**src/rtl/breakout_pkg.sv**
```systemverilog
// Shared playfield geometry, FSM state type and level pattern generator
// for the breakout block field.
package breakout_pkg;

    localparam int unsigned BORDER_WIDTH   = 8;
    localparam int unsigned BLOCK_WIDTH    = 48;
    localparam int unsigned BLOCK_HEIGHT   = 16;
    localparam int unsigned BLOCKS_PER_ROW = 13;
    localparam int unsigned NUM_ROWS       = 16;
    localparam int unsigned NUM_BLOCKS     = BLOCKS_PER_ROW * NUM_ROWS;

    localparam int unsigned HIT_X_W = 10;
    localparam int unsigned HIT_Y_W = 9;
    localparam int unsigned ROW_W   = 4;
    localparam int unsigned COL_W   = 4;
    localparam int unsigned IDX_W   = 8;
    localparam int unsigned LEFT_W  = 8;

    typedef enum logic [1:0] {
        ST_IDLE,
        ST_LOAD,
        ST_DIV,
        ST_CHECK
    } field_state_t;

    // One row of a level layout; bit c is column c.
    function automatic logic [BLOCKS_PER_ROW-1:0] pattern_row(
        input logic [1:0]       level,
        input logic [ROW_W-1:0] row
    );
        logic [BLOCKS_PER_ROW-1:0] bits;
        bits = '0;
        for (int unsigned c = 0; c < BLOCKS_PER_ROW; c++) begin
            case (level)
                2'd0:    bits[c] = 1'b1;
                2'd1:    bits[c] = (row[0] == c[0]);
                2'd2:    bits[c] = ~row[0];
                default: bits[c] = (row < 4'd8);
            endcase
        end
        return bits;
    endfunction

endpackage

```
**src/rtl/block_field_if.sv**
```systemverilog
// Hit request/response handshake between the collision logic (master)
// and the block field (slave).
interface block_field_if;
    import breakout_pkg::*;

    logic               hit_req;
    logic [HIT_X_W-1:0] hit_x;
    logic [HIT_Y_W-1:0] hit_y;
    logic               hit_done;
    logic               hit_hit;

    modport master (
        output hit_req,
        output hit_x,
        output hit_y,
        input  hit_done,
        input  hit_hit
    );

    modport slave (
        input  hit_req,
        input  hit_x,
        input  hit_y,
        output hit_done,
        output hit_hit
    );

endinterface

```
**src/rtl/block_hit_locator.sv**
```systemverilog
// Maps a pixel hit to {row, col}: combinational range check, then a
// subtractive divide by the block width (column c takes c+1 cycles).
module block_hit_locator #(
    parameter int unsigned BORDER_WIDTH   = 8,
    parameter int unsigned BLOCK_WIDTH    = 48,
    parameter int unsigned BLOCK_HEIGHT   = 16,
    parameter int unsigned BLOCKS_PER_ROW = 13,
    parameter int unsigned NUM_ROWS       = 16
) (
    input  logic       clk,
    input  logic       nRst,
    input  logic       i_start,
    input  logic [9:0] i_hit_x,
    input  logic [8:0] i_hit_y,
    output logic       o_valid,
    output logic       o_done,
    output logic [3:0] o_row,
    output logic [3:0] o_col
);

    localparam logic [9:0]  X_LO      = 10'(BORDER_WIDTH);
    localparam logic [9:0]  X_HI      = 10'(BORDER_WIDTH + BLOCKS_PER_ROW * BLOCK_WIDTH);
    localparam logic [8:0]  Y_LO      = 9'(BORDER_WIDTH);
    localparam logic [8:0]  Y_HI      = 9'(BORDER_WIDTH + NUM_ROWS * BLOCK_HEIGHT);
    localparam logic [9:0]  STEP      = 10'(BLOCK_WIDTH);
    localparam int unsigned ROW_SHIFT = $clog2(BLOCK_HEIGHT);

    logic [9:0] r_rem;
    logic [3:0] r_row;
    logic [3:0] r_col;
    logic       r_running;

    logic [9:0] w_rem_start;
    logic [3:0] w_row_start;

    assign o_valid = (i_hit_x >= X_LO) && (i_hit_x < X_HI) &&
                     (i_hit_y >= Y_LO) && (i_hit_y < Y_HI);

    assign w_rem_start = i_hit_x - X_LO;
    assign w_row_start = 4'((i_hit_y - Y_LO) >> ROW_SHIFT);

    // The remainder below one block width means the column count is final.
    assign o_done = r_running && (r_rem < STEP);
    assign o_row  = r_row;
    assign o_col  = r_col;

    always_ff @(posedge clk or negedge nRst) begin
        if (!nRst) begin
            r_rem     <= '0;
            r_row     <= '0;
            r_col     <= '0;
            r_running <= 1'b0;
        end else if (i_start) begin
            r_rem     <= w_rem_start;
            r_row     <= w_row_start;
            r_col     <= '0;
            r_running <= 1'b1;
        end else if (r_running) begin
            if (r_rem >= STEP) begin
                r_rem <= r_rem - STEP;
                r_col <= r_col + 4'd1;
            end else begin
                r_running <= 1'b0;
            end
        end
    end

endmodule

```
**src/rtl/block_field.sv**
```systemverilog
// Playfield occupancy: row-by-row level loads, pixel hit resolution and
// block count. Optional BLOCK_FIELD_SCORE_EN adds a saturating score output.
module block_field
    import breakout_pkg::*;
(
    input  logic                  clk,
    input  logic                  nRst,
    input  logic                  load_level,
    input  logic [1:0]            level,
    block_field_if.slave          hit,
    output logic                  busy,
    output logic [NUM_BLOCKS-1:0] block_state,
    output logic [LEFT_W-1:0]     blocks_left,
    output logic                  level_clear
`ifdef BLOCK_FIELD_SCORE_EN
    ,
    output logic [15:0]           score
`endif
);

    field_state_t r_state;
    field_state_t w_state_nxt;

    logic                      r_load_pending;
    logic [1:0]                r_level;
    logic [ROW_W-1:0]          r_row_cnt;
    logic [NUM_BLOCKS-1:0]     r_block_state;
    logic [LEFT_W-1:0]         r_blocks_left;
    logic                      r_hit_done;
    logic                      r_hit_hit;
    logic                      r_level_clear;

    logic                      w_load_go;
    logic                      w_hit_start;
    logic                      w_hit_reject;
    logic                      w_check;
    logic                      w_present;
    logic                      w_loc_valid;
    logic                      w_loc_done;
    logic [ROW_W-1:0]          w_loc_row;
    logic [COL_W-1:0]          w_loc_col;
    logic [IDX_W-1:0]          w_idx;
    logic [IDX_W-1:0]          w_load_base;
    logic [BLOCKS_PER_ROW-1:0] w_row_bits;
    logic [LEFT_W-1:0]         w_row_pop;

    block_hit_locator #(
        .BORDER_WIDTH   (BORDER_WIDTH),
        .BLOCK_WIDTH    (BLOCK_WIDTH),
        .BLOCK_HEIGHT   (BLOCK_HEIGHT),
        .BLOCKS_PER_ROW (BLOCKS_PER_ROW),
        .NUM_ROWS       (NUM_ROWS)
    ) u_locator (
        .clk     (clk),
        .nRst    (nRst),
        .i_start (w_hit_start),
        .i_hit_x (hit.hit_x),
        .i_hit_y (hit.hit_y),
        .o_valid (w_loc_valid),
        .o_done  (w_loc_done),
        .o_row   (w_loc_row),
        .o_col   (w_loc_col)
    );

    assign w_idx       = {4'b0, w_loc_row} * 8'(BLOCKS_PER_ROW) + {4'b0, w_loc_col};
    assign w_load_base = {4'b0, r_row_cnt} * 8'(BLOCKS_PER_ROW);
    assign w_row_bits  = pattern_row(r_level, r_row_cnt);
    assign w_row_pop   = 8'($countones(w_row_bits));
    assign w_present   = r_block_state[w_idx];

    always_ff @(posedge clk or negedge nRst) begin
        if (!nRst) begin
            r_state <= ST_IDLE;
        end else begin
            r_state <= w_state_nxt;
        end
    end

    // hit_req is ignored while hit_done is showing so a held request is
    // not mistaken for a new one before the requester can drop it.
    always_comb begin
        w_state_nxt  = r_state;
        w_load_go    = 1'b0;
        w_hit_start  = 1'b0;
        w_hit_reject = 1'b0;
        w_check      = 1'b0;
        case (r_state)
            ST_IDLE: begin
                if (load_level || r_load_pending) begin
                    w_load_go   = 1'b1;
                    w_state_nxt = ST_LOAD;
                end else if (hit.hit_req && !r_hit_done) begin
                    if (w_loc_valid) begin
                        w_hit_start = 1'b1;
                        w_state_nxt = ST_DIV;
                    end else begin
                        w_hit_reject = 1'b1;
                    end
                end
            end
            ST_LOAD: begin
                if (r_row_cnt == 4'(NUM_ROWS - 1)) begin
                    w_state_nxt = ST_IDLE;
                end
            end
            ST_DIV: begin
                if (w_loc_done) begin
                    w_state_nxt = ST_CHECK;
                end
            end
            ST_CHECK: begin
                w_check     = 1'b1;
                w_state_nxt = ST_IDLE;
            end
            default: w_state_nxt = ST_IDLE;
        endcase
    end

    always_ff @(posedge clk or negedge nRst) begin
        if (!nRst) begin
            r_load_pending <= 1'b0;
            r_level        <= '0;
            r_row_cnt      <= '0;
            r_block_state  <= '0;
            r_blocks_left  <= '0;
            r_hit_done     <= 1'b0;
            r_hit_hit      <= 1'b0;
            r_level_clear  <= 1'b0;
        end else begin
            r_hit_done    <= w_hit_reject | w_check;
            r_hit_hit     <= w_check & w_present;
            r_level_clear <= w_check & w_present & (r_blocks_left == 8'd1);

            if (w_load_go) begin
                r_load_pending <= 1'b0;
            end else if (load_level && (r_state != ST_IDLE)) begin
                r_load_pending <= 1'b1;
            end

            if (w_load_go) begin
                r_level       <= level;
                r_row_cnt     <= '0;
                r_blocks_left <= '0;
            end else if (r_state == ST_LOAD) begin
                r_block_state[w_load_base +: BLOCKS_PER_ROW] <= w_row_bits;
                r_blocks_left <= r_blocks_left + w_row_pop;
                r_row_cnt     <= r_row_cnt + 4'd1;
            end else if (w_check && w_present) begin
                r_block_state[w_idx] <= 1'b0;
                if (r_blocks_left != '0) begin
                    r_blocks_left <= r_blocks_left - 8'd1;
                end
            end
        end
    end

`ifdef BLOCK_FIELD_SCORE_EN
    logic [15:0] r_score;
    logic [16:0] w_score_sum;

    // Top rows are worth more: row r scores 16 - r.
    assign w_score_sum = {1'b0, r_score} + 17'(5'(NUM_ROWS) - {1'b0, w_loc_row});

    always_ff @(posedge clk or negedge nRst) begin
        if (!nRst) begin
            r_score <= '0;
        end else if (w_check && w_present) begin
            r_score <= w_score_sum[16] ? '1 : w_score_sum[15:0];
        end
    end

    assign score = r_score;
`endif

    assign busy         = (r_state != ST_IDLE);
    assign block_state  = r_block_state;
    assign blocks_left  = r_blocks_left;
    assign level_clear  = r_level_clear;
    assign hit.hit_done = r_hit_done;
    assign hit.hit_hit  = r_hit_hit;

endmodule

```
**src/flat_wrapper.sv**
```systemverilog
// flat-port wrapper written by rule: the top's interface ports become plain ports
module block_field_flat import breakout_pkg::*;
  (clk, nRst, load_level, level, busy, block_state, blocks_left, level_clear, hit_hit_req, hit_hit_x, hit_hit_y, hit_hit_done, hit_hit_hit);
  block_field_if hit_i ();
  input  logic clk;
  input  logic nRst;
  input  logic load_level;
  input  logic [1:0] level;
  output logic busy;
  output logic [NUM_BLOCKS-1:0] block_state;
  output logic [LEFT_W-1:0] blocks_left;
  output logic level_clear;
  input wire logic [$bits(hit_i.hit_req)-1:0] hit_hit_req;
  input wire logic [$bits(hit_i.hit_x)-1:0] hit_hit_x;
  input wire logic [$bits(hit_i.hit_y)-1:0] hit_hit_y;
  output wire logic [$bits(hit_i.hit_done)-1:0] hit_hit_done;
  output wire logic [$bits(hit_i.hit_hit)-1:0] hit_hit_hit;
  assign hit_i.hit_req = hit_hit_req;
  assign hit_i.hit_x = hit_hit_x;
  assign hit_i.hit_y = hit_hit_y;
  assign hit_hit_done = hit_i.hit_done;
  assign hit_hit_hit = hit_i.hit_hit;
  block_field u_core (.clk(clk), .nRst(nRst), .load_level(load_level), .level(level), .hit(hit_i), .busy(busy), .block_state(block_state), .blocks_left(blocks_left), .level_clear(level_clear));
endmodule
```
**config.mk**
```make
export PLATFORM = asap7
export DESIGN_NAME = block_field_flat
export DESIGN_NICKNAME = d
export VERILOG_FILES = /design/src/rtl/breakout_pkg.sv /design/src/rtl/block_field_if.sv /design/src/rtl/block_hit_locator.sv /design/src/rtl/block_field.sv /design/src/flat_wrapper.sv
export SDC_FILE = /design/constraint.sdc
export NUM_CORES = 1
export LEC_CHECK = 0
export BUFFER_PORTS_ARGS = -buffer_cell BUFx2_ASAP7_75t_R
export CAP_MARGIN = 15
export CELL_PAD_IN_SITES_DETAIL_PLACEMENT = 1
export CELL_PAD_IN_SITES_GLOBAL_PLACEMENT = 1
export CORE_MARGIN = 1
export CORE_UTILIZATION = 47
export CORNER = WC
export DETAILED_ROUTE_END_ITERATION = 8
export PLACE_DENSITY = 0.84
export SKIP_CTS_REPAIR_TIMING = 1
export SYNTH_ARGS = -nofsm -noshare
export SYNTH_HDL_FRONTEND = slang
export SYNTH_SLANG_ARGS = --single-unit
```
**constraint.sdc**
```tcl
# times in ps, capacitances in fF
create_clock -name clk -period 1270 [get_ports clk]
set_input_delay 0 -clock clk [delete_from_list [all_inputs] [get_ports clk]]
set_output_delay 0 -clock clk [all_outputs]
set_load 2 [all_outputs]
```
Word-level counts from Yosys, hierarchy flattened
Cells that the tools add are included.

Bits in registers: 247. Bits in latches: 0. RAM bits: 0. ROM bits: 0. Output and inout bits: 220. Memories: 0.

Add/subtract/negate cells: 14. $mul: 2. Divide/modulo/power cells: 0. Magnitude comparators: 9. Eq/ne operators: 11. Shift-type cells: 2. Mux-type cells: 43. Bitwise logic cells: 7. Reduce and logical (&&, ||, !) cells: 26.

Operator list (number): $mux 208 (2); $and 208x208->208 (1); $bwmux 208 (1); $not 208->208 (1); $shift 13x10->208 const A (1); $shiftx 13x10->208 (1); $add 8x8->8 (4); $mux 8 (4); $mux 10 (3); $mux 4 (5); $mux 1 (18); $mul 4x4->8 const B (2); $reduce_bool 2->1 (6); $ge 10x4->1 const B (1); $ge 10x6->1 const B (1); $lt 10x10->1 const B (1); $lt 10x6->1 const B (1); $mux 2 (5); $neg 8->10 (1); $sub 10x4->10 const B (1); $sub 10x6->10 const B (1); $ge 9x4->1 const B (1); $lt 8x9->1 const B (1); $lt 9x9->1 const B (1); 33 further kinds (50).

Logic depth before layout (Yosys ltp)
Gate-level depths: netlist of the first run.

Depth in word-level cells: 10. Mapped depth: 20. Gate-level depth less buffers: 14.

Hierarchy
From an unflattened synthesis of the first run, not the netlist that was laid out.

Cell total of the unflattened synthesis: 1851. Area total of the unflattened synthesis: 241.547 um^2.

By module, submodules not included: block_field (instances 1, cells an instance 1746, area each 227.098 um^2, sequential area each 86.430 um^2); block_hit_locator (instances 1, cells an instance 105, area each 14.449 um^2, sequential area each 5.686 um^2).

Least setup slack after synthesis of the first run
OpenSTA, ideal clock, no wires.

Path type: reg-to-reg. Start point: register u_core.u_locator.r_row[1], in the netlist u_core.u_locator.o_row[1]. End point: register u_core.r_block_state[7], in the netlist u_core.block_state[7]. Data arrival time: 1006.6 ps. Data required time: 1236.6 ps. Setup slack: 230.0 ps. Cell stages (with the launch flop): 20. Buffers on the path: 5. Clock period less this slack: 1040.0 ps. Cell sequence: DFFASRHQNx1 > BUFx3 > BUFx6f > XNOR2x2 > XNOR2x2 > FAx1 > FAx1 > FAx1 > INVx1 > AOI211x1 > AO211x2 > BUFx2 > AND4x1 > OR4x1 > AOI221x1 > AO31x2 > BUFx6f > BUFx6f > AND3x1 > OR2x2.

Word-level cells in the longest chain between the ends: 10.

Ends and longest elaborated chain: start: declaration (RTL line block_hit_locator.sv:29) `logic [3:0] r_row;`; start signal: assignment (RTL line block_hit_locator.sv:55) `r_row <= w_row_start;`; $mul 4x4->8 (*) (RTL line block_field.sv:65) `assign w_idx = {4'b0, w_loc_row} * 8'(BLOCKS_PER_ROW) + {4'b0, w_loc_col};`; $add 8x4->8 (*) (RTL line block_field.sv:65); $lt 8x9->1 (implied by the code) / $ge 8x1->1 (equally long branches) (RTL line block_field.sv:149) `r_block_state[w_idx] <= 1'b0;`; $logic_and 1x1->1 (implied by the code) (RTL line block_field.sv:149); $mux 1 (implied by the code) (RTL line block_field.sv:149); $demux 1 s8 (RTL line block_field.sv:149); $not 208->208 (no line); $and 208x208->208 (no line); $mux 208 (RTL line block_field.sv:148) `end else if (w_check && w_present) begin`; $mux 208 (RTL line block_field.sv:144) `end else if (r_state == ST_LOAD) begin`; end signal: indexed assignment (RTL line block_field.sv:145) `r_block_state[w_load_base +: BLOCKS_PER_ROW] <= w_row_bits;`; end: declaration (RTL line block_field.sv:27) `logic [NUM_BLOCKS-1:0] r_block_state;`.

Mark *: on every way between the ends. The rest lies on a longest branch, timed or not. The select of a mux whose other input is x is not followed. A chain may end at the register's enable or synchronous reset.

Worst setup path after layout of the first run
Start point: register u_core.u_locator.r_row[1], in the netlist u_core.u_locator.o_row[1]. End point: register u_core.r_block_state[140], in the netlist u_core.block_state[140].

The elaborated chain is that of the path after synthesis.

==> metrics.md, run 1 <==
| Metric | Value |
|---|---|
| Result of the run | `finished, violations left` |
| Violations in the final reports | `hold timing` |
| Cell types with the highest counts after synthesis | `AO21x1 (355), INVx1 (252), DFFASRHQNx1 (243), OA21x2 (193), BUFx2 (134)` |
| Ordered cell list for the critical path | `XNOR2x2 > XNOR2x2 > FAx1 > FAx1 > INVx1 > BUFx2 > AND3x1 > OR4x1 > OAI22x1 > AOI221x1 > AO31x2 > BUFx3 > AO21x1 > AO21x1` |
| Total clock buffers created by CTS | `16` |
| P_sw | `0.000546 W` |
| Nets | `2367` |
| Total buffers and inverters traversed by the critical path | `3` |
| DPL Wire Length | `5370 um` |
| Number of max-cap violations | `0` |
| CTS clock-pin slew for the worst setup and hold paths | `25 ps` |
| Crit path setup slack, layout | `91.6 ps` |
| Number of levels the H-tree was split into | `1` |
| Worst slew slack as a fraction of its limit | `4.57%` |
| Total number of vias | `20900` |
| Proportion of register bits with asynchronous set or reset after synthesis | `100%` |
| Drc violations | `0` |
| Congestion Overflow GR | `0` |
| Leakage power figure | `3120 nW` |
| Total power per unit cell area | `4540 mW/mm^2` |
| Cell Area, Synth | `241 sq um` |
| FILL cells | `3785` |
| WL final | `7830 um` |
| Total I/O pin count | `245` |
| Pre-CTS setup slack | `118 ps` |
| Share of Yosys cell area claimed by the top area cell type | `38.2%` |
| Clock Path Buffers | `3` |
| Max Clock Skew | `13.7 ps` |
| Mean Syn Cell Area | `0.127 sq um` |
| Startpoint of the worst-slack reg-to-reg timing path | `u_core.u_locator.o_row[1]$_DFFE_PN0P_` |
| Antenna cell count | `0` |
| Switch share | `43.8%` |
| Crit path from | `u_core.u_locator.o_row[1]$_DFFE_PN0P_` |
| TritonCTS clock tree | `done` |
| Combined global-route utilization of all metal layers | `14.8%` |
| Wire length of the first global-routing pass | `11200 um` |
| Count of pins over their slew limit | `0` |
| Worst hold-check slack | `-5.41 ps` |
| Top Family by Delay on Critical Path | `adder cells` |
| Final setup violating endpoints | `0` |
| Count leader, synth | `AO21x1` |
| Measured slew at the worst slew-check pin | `305 ps` |
| RSZ-0062 raised after global routing | `no` |
| Sequential standard cell area | `92.1 sq um` |
| Multi-input gate area in the final layout | `125 sq um` |
| Distinct cells, synth | `46` |
| Power, Total | `0.00125 W` |
| Class of the most critical hold timing path | `in -> async` |
| Post-layout min period | `1178 ps` |
| Flop pwr share | `27.1%` |
| Clock root cell | `BUFx8` |
| Starting density of the core | `47.7%` |
| Routed wire length per instance | `3.12 um` |
| Combinational power share | `61.6%` |
| IO buf count | `238` |
| Post-Syn Instances | `1905` |
| Remaining antenna violation count after routing | `0` |
| Cell taking the most area after synthesis | `DFFASRHQNx1` |
| Critical path type | `reg -> reg` |
| Final sum of negative setup slack | `0 ps` |
| Via density | `8.33` |
| Worst Path Required | `1356 ps` |
| Primary flip-flop cell chosen by synthesis mapping | `DFFASRHQNx1` |
| Synthesis-stage register bit count | `243` |
| Crit-path max cell delay | `229 ps` |
| Synthesis warning total | `1` |
| Fmax | `849 MHz` |
| Internal | `0.000699 W` |
| IR drop worst, VDD | `1.81 mV` |
| Slowest cell on the critical path | `FAx1` |
| Post-synthesis to final-layout area growth | `14.0%` |
| Core area | `506 sq um` |
| Maximum number of pins on one net before global-route repair | `109` |
| Final worst path period share | `92.8%` |
| Final hold violation count | `18` |
| Fraction of power consumed by the clock network | `11.4%` |
| M2 wire length | `2560 um` |
| Clock latency at the later pin of the worst-skew pair | `126 ps` |
| Worst path arrival time | `1264 ps` |
| Die ar. | `608 sq um` |
| Vias in the first global route | `18500` |
| M3 wirelength from detailed routing | `3990 um` |
| Routed M4 length | `1120 um` |
| Most area-consuming cells after synthesis | `DFFASRHQNx1 (38%), AO21x1 (13%), OA21x2 (8.2%), INVx1 (4.6%), BUFx2 (4.1%)` |
| Number of core rows | `83` |
| Initial DRC Count | `478` |
| Worst-path maximum fanout | `45` |
| Horizontal extent of the die | `24.7 um` |
| Total number of clock tree sinks | `243` |
| Fraction of layout cells with a size suffix above 1 | `34.2%` |
| Die span in y | `24.7 um` |
| Routability congestion estimate from global placement | `0.598` |
| Startpoint type of the worst setup path | `flop` |
| Post-Route Utilization | `54.3%` |
| Share of synthesized area occupied by flip-flops and latches | `38.2%` |
| Crit path capture type | `flop` |
| 1st-pass router iterations | `4` |
==> stage by stage <==
step                      instances  cell area [sq um]
after floorplan                2147                252
after global placement         2426                264
after detailed placement       2426                264
after CTS                      2453                270
after global routing           2512                275
final                          2512                275
==> path summary, 6_finish.rpt <==
| check | to | slack (ps) | depth (start not counted) |
|---|---|---|---|
| worst max-delay path | u_core.block_state[140]$_DFFE_PN0P_ | 92 | 14 |
| min in group clk | u_core.u_locator.r_rem[4]$_DFFE_PN0P_ | 6 | 5 |
| max in group asynchronous | u_core.block_state[122]$_DFFE_PN0P_ | 1049 | 6 |
| worst max register to register | u_core.block_state[140]$_DFFE_PN0P_ | 92 | 14 |
| worst min-delay path | u_core.block_state[33]$_DFFE_PN0P_ | -5 | 5 |
| worst min register to register | u_core.block_state[6]$_DFFE_PN0P_ | 85 | 1 |
==> power by group through the flow <==
stage | clock network [W] | logic [W] | registers (W)
2_1_floorplan | 0 | 0.000583 | 0.000330
6_report | 0.000142 | 0.000768 | 0.000338
4_1_cts | 0.000142 | 0.000758 | 0.000337
3_5_place_dp | 0 | 0.000754 | 0.000341
3_3_place_gp | 0 | 0.000745 | 0.000339
5_1_grt | 0.000147 | 0.000795 | 0.000342
==> worst reg2reg max path, stage by stage, from the launching register on <==
cell and delay (ps):
DFFASRHQNx1 99, XNOR2x2 52, XNOR2x2 55, FAx1 104, FAx1 229, INVx1 58
BUFx2 74, AND3x1 58, OR4x1 35, OAI22x1 23, AOI221x1 48, AO31x2 95
BUFx3 113, AO21x1 67, AO21x1 30
==> layout by cell type, fill, tap and decap left out, drive strengths merged, types with 2 or more instances in the layout <==
cell       count
OA222          2
OR4           24
OA22           7
AND5           2
NOR3           6
FA             5
OR2           22
OR5            6
OA21         193
AO221          4
AO31           3
AND3         106
DFFASRHQN    243
AOI22         14
OA33           5
INV          258
AND2          52
XNOR2         22
AO32           5
AOI21         15
OAI21         21
BUF          358
NOR2          43
OR3           71
OA211         64
XOR2          11
AND4          21
AO22          21
AO21         386
TIEHI        243
AO211          2
AOI211         8
NAND2         98
==> layer usage <==
metal / track usage, % / vias up / part of all wire [%]
M1: - / 7131 / -
M2: 34.1 / 11700 / 33
M3: 31.8 / 1905 / 51
M4: 3.76 / 207 / 14
M5: 2.03 / 0 / 2.0
M6: 0 / 0 / 0
M7: 0 / - / 0
==> logic make-up after synthesis <==
group,share of synthesized area (%)
AOI/OAI and AO/OA,32.0
and+or+nand+nor,17.0
buffers and inverters,10.1
DFF,38.2
xor gates and xnor gates,2.20
adders and majority gates,0.478
other,0.0181
==> sequential cells by signal (all words and copies together) (netlist names), 2 cells and up <==
name                    cells
u_core.u_locator.r_rem      6
u_core.r_row_cnt            4
u_core.u_locator.o_col      4
u_core.u_locator.o_row      4
u_core.r_state              2
u_core.r_level              2
u_core.blocks_left          8
u_core.block_state        208
==> final cells by class <==
class / instances / area share, %
clock buffers: 23 / 2.11
clock inverters: 4 / 0.149
inverters: 254 / 4.06
multi-input cells: 1244 / 45.4
flip-flops and latches: 243 / 33.5
well taps: 166 / 1.76
tie cells: 243 / 3.87
repair buffers: 335 / 9.16
No activity file was read; power rests on OpenSTA's default activity.
==> inputs of run 2 (changes only) <==
--- a/config.mk
+++ b/config.mk
@@ -5,15 +5,17 @@
 export SDC_FILE = /design/constraint.sdc
 export NUM_CORES = 1
 export LEC_CHECK = 0
+export ABC_AREA = 1
 export BUFFER_PORTS_ARGS = -buffer_cell BUFx2_ASAP7_75t_R
 export CAP_MARGIN = 15
 export CELL_PAD_IN_SITES_DETAIL_PLACEMENT = 1
 export CELL_PAD_IN_SITES_GLOBAL_PLACEMENT = 1
 export CORE_MARGIN = 1
-export CORE_UTILIZATION = 47
+export CORE_UTILIZATION = 51
 export CORNER = WC
 export DETAILED_ROUTE_END_ITERATION = 8
-export PLACE_DENSITY = 0.84
+export PLACE_DENSITY = 0.9
+export SETUP_SLACK_MARGIN = 15.0
 export SKIP_CTS_REPAIR_TIMING = 1
 export SYNTH_ARGS = -nofsm -noshare
 export SYNTH_HDL_FRONTEND = slang
==> constraint.sdc (replaced) <==
# times in ps, capacitances in fF
create_clock -name clk -period 1460 [get_ports clk]
set_input_delay 0 -clock clk [delete_from_list [all_inputs] [get_ports clk]]
set_output_delay 0 -clock clk [all_outputs]
set_load 2 [all_outputs]
==> metrics.md, run 2 <==
| Metric | Value |
|---|---|
| Max Clock Skew | `13.1 ps (-0.616 ps)` |
| Drc violations | `0 (unchanged)` |
| Fraction of power consumed by the clock network | `8.6% (-2.8 points)` |
| Switch share | `60.6% (+17 points)` |
| RSZ-0062 raised after global routing | `no` |
| Hold path start | `hit_hit_x[6]` |
| Reg-to-reg critical path endpoint | `u_core.block_state[115]$_DFFE_PN0P_` |
| TritonCTS clock tree | `done` |
| Hold Path Stages | `7` |
| Share of Yosys cell area claimed by the top area cell type | `30.8% (-7.4 points)` |
| Commonest non-fill, non-tap cells in the layout | `NAND2x1 (608), AO21x1 (448), INVx1 (338)` |
| IO buf count | `238 (unchanged)` |
| Vias in the first global route | `23200 (+25%)` |
| Internal | `0.000587 W (-16%)` |
| Starting density of the core | `51.5% (+3.8 points)` |
| Fmax | `782 MHz (-7.8%)` |
| Worst slew slack as a fraction of its limit | `-4.56% (-9.1 points)` |
| Cell taking the most area after synthesis | `DFFASRHQNx1` |
| Final sum of negative setup slack | `0 ps (unchanged)` |
| WL final | `9330 um (+19%)` |
| Number of core rows | `89 (+7.2%)` |
| Share of synthesized area occupied by flip-flops and latches | `30.8% (-7.4 points)` |
| Distinct cells, synth | `39 (-15%)` |
| Clock root cell | `BUFx8` |
| Result of the run | `finished, violations left` |
| Wire length of the first global-routing pass | `13500 um (+20%)` |
| Count of placed standard cells in the final layout, fillers left out | `3168 (+26%)` |
| Power, Total | `0.00150 W (+20%)` |
| Initial DRC Count | `560 (+17%)` |
| Number of levels the H-tree was split into | `1 (unchanged)` |
| Post-synthesis to final-layout area growth | `11.0%` |
| Crit path capture type | `flop` |
| Most common cell after layout, fill and taps aside | `NAND2x1` |
| Worst-path maximum fanout | `26 (-42%)` |
| Maximum number of pins on one net before global-route repair | `96 (-12%)` |
| FILL cells | `4582 (+21%)` |
| Congestion Overflow GR | `0 (unchanged)` |
| Total I/O pin count | `245 (unchanged)` |
| Critical path type | `reg -> reg` |
| Proportion of register bits with asynchronous set or reset after synthesis | `100% (unchanged)` |
| Most area-consuming cells after synthesis | `DFFASRHQNx1 (31%), NAND2x1 (18%), AO21x1 (13%), OAI21x1 (11%), AOI21x1 (5.5%)` |
| Primary flip-flop cell chosen by synthesis mapping | `DFFASRHQNx1` |
| DPL Wire Length | `6450 um (+20%)` |
| CTS clock-pin slew for the worst setup and hold paths | `25 ps (about the same)` |
| Startpoint type of the worst setup path | `flop` |
| Total clock buffers created by CTS | `17 (+1)` |
| Combined global-route utilization of all metal layers | `15.7% (+0.97 points)` |
| Worst Path Required | `1572 ps (+216 ps)` |
| Total number of vias | `25500 (+22%)` |
| Number of max-cap violations | `0 (unchanged)` |
| Final worst path period share | `87.6% (-5.2 points)` |
| P_sw | `0.000910 W (+67%)` |
| Post-Layout Inst Area | `332 sq um (+21%)` |
| Count leader, synth | `NAND2x1` |
| Internal reg-to-reg setup slack | `181 ps (+90 ps)` |
| Worst path arrival time | `1391 ps (+127 ps)` |
| Total power per unit cell area | `4530 mW/mm^2 (-0.35%)` |
| Mean Syn Cell Area | `0.116 sq um (-8.0%)` |
| Clock latency at the later pin of the worst-skew pair | `127 ps (about the same)` |
| Placed inst area | `322 sq um (+22%)` |
| Die ar. | `687 sq um (+13%)` |
| Post-layout min period | `1279 ps (+100 ps)` |
| Class of the most critical hold timing path | `in -> reg` |
| Antenna cell count | `0 (unchanged)` |
| Worst hold-check slack | `3.56 ps (+8.97 ps)` |
| Via density | `8.05 (-3.3%)` |
| Horizontal extent of the die | `26.2 um (+6.3%)` |
| Final setup violating endpoints | `0 (unchanged)` |
| Cell Area, Synth | `299 sq um (+24%)` |
| Flop pwr share | `13.7% (-13 points)` |
| Violations in the final reports | `slew limit` |
| Routability congestion estimate from global placement | `0.601 (+0.45%)` |
| Count of pins over their slew limit | `32 (+32)` |
| R2R depth | `16 (+2)` |
| Routed wire length per instance | `2.94 um (-5.6%)` |
| Synthesis warning total | `1 (unchanged)` |
| Remaining antenna violation count after routing | `0 (unchanged)` |
| Nets | `3011 (+27%)` |
| Die span in y | `26.2 um (+6.3%)` |
| Post-Syn Instances | `2567 (+35%)` |
| Fraction of layout cells with a size suffix above 1 | `15.8% (-18 points)` |
| Core area | `580 sq um (+15%)` |
| Combinational power share | `77.7% (+16 points)` |
| Flip-flop count of the largest register, all copies and words added | `208 (unchanged)` |
| End of the worst hold path | `u_core.u_locator.r_rem[6]$_DFFE_PN0P_` |
| Startpoint of the worst-slack reg-to-reg timing path | `u_core.u_locator.o_row[0]$_DFFE_PN0P_` |
| Final hold violation count | `0 (-18)` |
| IR drop worst, VDD | `3.62 mV (+100%)` |
| Placed Cells incl. Taps | `3097 (+28%)` |
| Synthesis-stage register bit count | `243 (unchanged)` |
| 1st-pass router iterations | `4 (unchanged)` |
| Total number of clock tree sinks | `243 (unchanged)` |
| Measured slew at the worst slew-check pin | `335 ps (+29.2 ps)` |
| Cell types with the highest counts after synthesis | `NAND2x1 (608), AO21x1 (448), INVx1 (342), OAI21x1 (286), DFFASRHQNx1 (243)` |
| Leakage power figure | `3950 nW (+26%)` |
| Clock Path Buffers | `3 (unchanged)` |
## run 2: cell types whose count changed in the layout (fill, tap and decap cells not counted), sizes merged, moves of 63 or more
cell | previous run | this run
NAND2 | 98 | 616
OAI21 | 21 | 286
OA21 | 193 | 36
AOI21 | 15 | 142
INV | 258 | 348
OA211 | 64 | 1
## run 2: how the worst max path moves through the flow
stage                                          start                             endpoint  slack, ps  cells after the start
2_1_floorplan  u_core.u_locator.o_row[0]$_DFFE_PN0P_  u_core.block_state[202]$_DFFE_PN0P_        395                     18
6_report       u_core.u_locator.o_row[0]$_DFFE_PN0P_  u_core.block_state[115]$_DFFE_PN0P_        181                     16
3_5_place_dp   u_core.u_locator.o_row[0]$_DFFE_PN0P_   u_core.block_state[97]$_DFFE_PN0P_        219                     18
3_3_place_gp   u_core.u_locator.o_row[0]$_DFFE_PN0P_  u_core.block_state[114]$_DFFE_PN0P_        241                     18
5_1_grt        u_core.u_locator.o_row[0]$_DFFE_PN0P_   u_core.block_state[16]$_DFFE_PN0P_        151                     16
4_1_cts        u_core.u_locator.o_row[0]$_DFFE_PN0P_  u_core.block_state[207]$_DFFE_PN0P_        210                     18
## run 2: cell type report
| class | count | area (sq um) | share of cell area (%) |
|---|---|---|---|
| clock buffers | 25 | 6.20 | 1.87 |
| flip-flops and latches | 243 | 92.1 | 27.8 |
| repair buffers | 322 | 24.2 | 7.29 |
| inverters | 346 | 15.3 | 4.63 |
| clock inverters | 3 | 0.496 | 0.149 |
| tie cells | 243 | 10.6 | 3.21 |
| multi-input cells | 1808 | 177 | 53.5 |
| well taps | 178 | 5.19 | 1.57 |
## run 2: cells by family after synthesis
logic type	Yosys count	share of synthesized area, %
adder cells (fa/ha/maj)	5	0.342
XOR/XNOR	23	1.23
AO/OA/AOI/OAI	950	32.9
buffers and inverters	515	9.76
other	1	0.0146
AND/OR/NAND/NOR	830	24.9
flip-flops	243	30.8
## run 2: per-stage QoR
| stage | setup slack [ps] | util (%) |
|---|---|---|
| after floorplan | 395 | - |
| after global placement | 241 | 55.5 |
| after detailed placement | 219 | 55.5 |
| after CTS | 210 | 56.6 |
| after global routing | 151 | 57.2 |
| final | 181 | 57.2 |
## run 2: power by group through the flow
stage / Sequential, W / Combinational [W] / Clock, W
finish: 0.000205 / 0.00117 / 0.000130
global route: 0.000207 / 0.00120 / 0.000134
CTS: 0.000204 / 0.00114 / 0.000129
detailed placement: 0.000206 / 0.00114 / 0
global placement: 0.000204 / 0.00112 / 0
floorplan: 0.000194 / 0.000964 / 0
## run 2: critical path, stage by stage, from the launching register on
cell         delay [ps]
DFFASRHQNx1         155
XOR2x2               72
XOR2x2               56
FAx1                107
FAx1                131
BUFx2               142
NOR2x1               92
AOI22x1              42
AOI21x1              25
AOI21x1              32
AOI21x1              26
OAI21x1              71
BUFx3                86
NAND2x1              22
BUFx2                98
NAND2x1              57
OAI21x1              25
## run 2: routing by layer
layer	vias to the layer above	wire, um	GRT usage (%)
M3	2253	4710	33.4
M5	0	279	2.99
M1	8874	-	-
M7	-	0	0
M6	0	0	0
M4	275	1450	4.23
M2	14100	2890	35.9
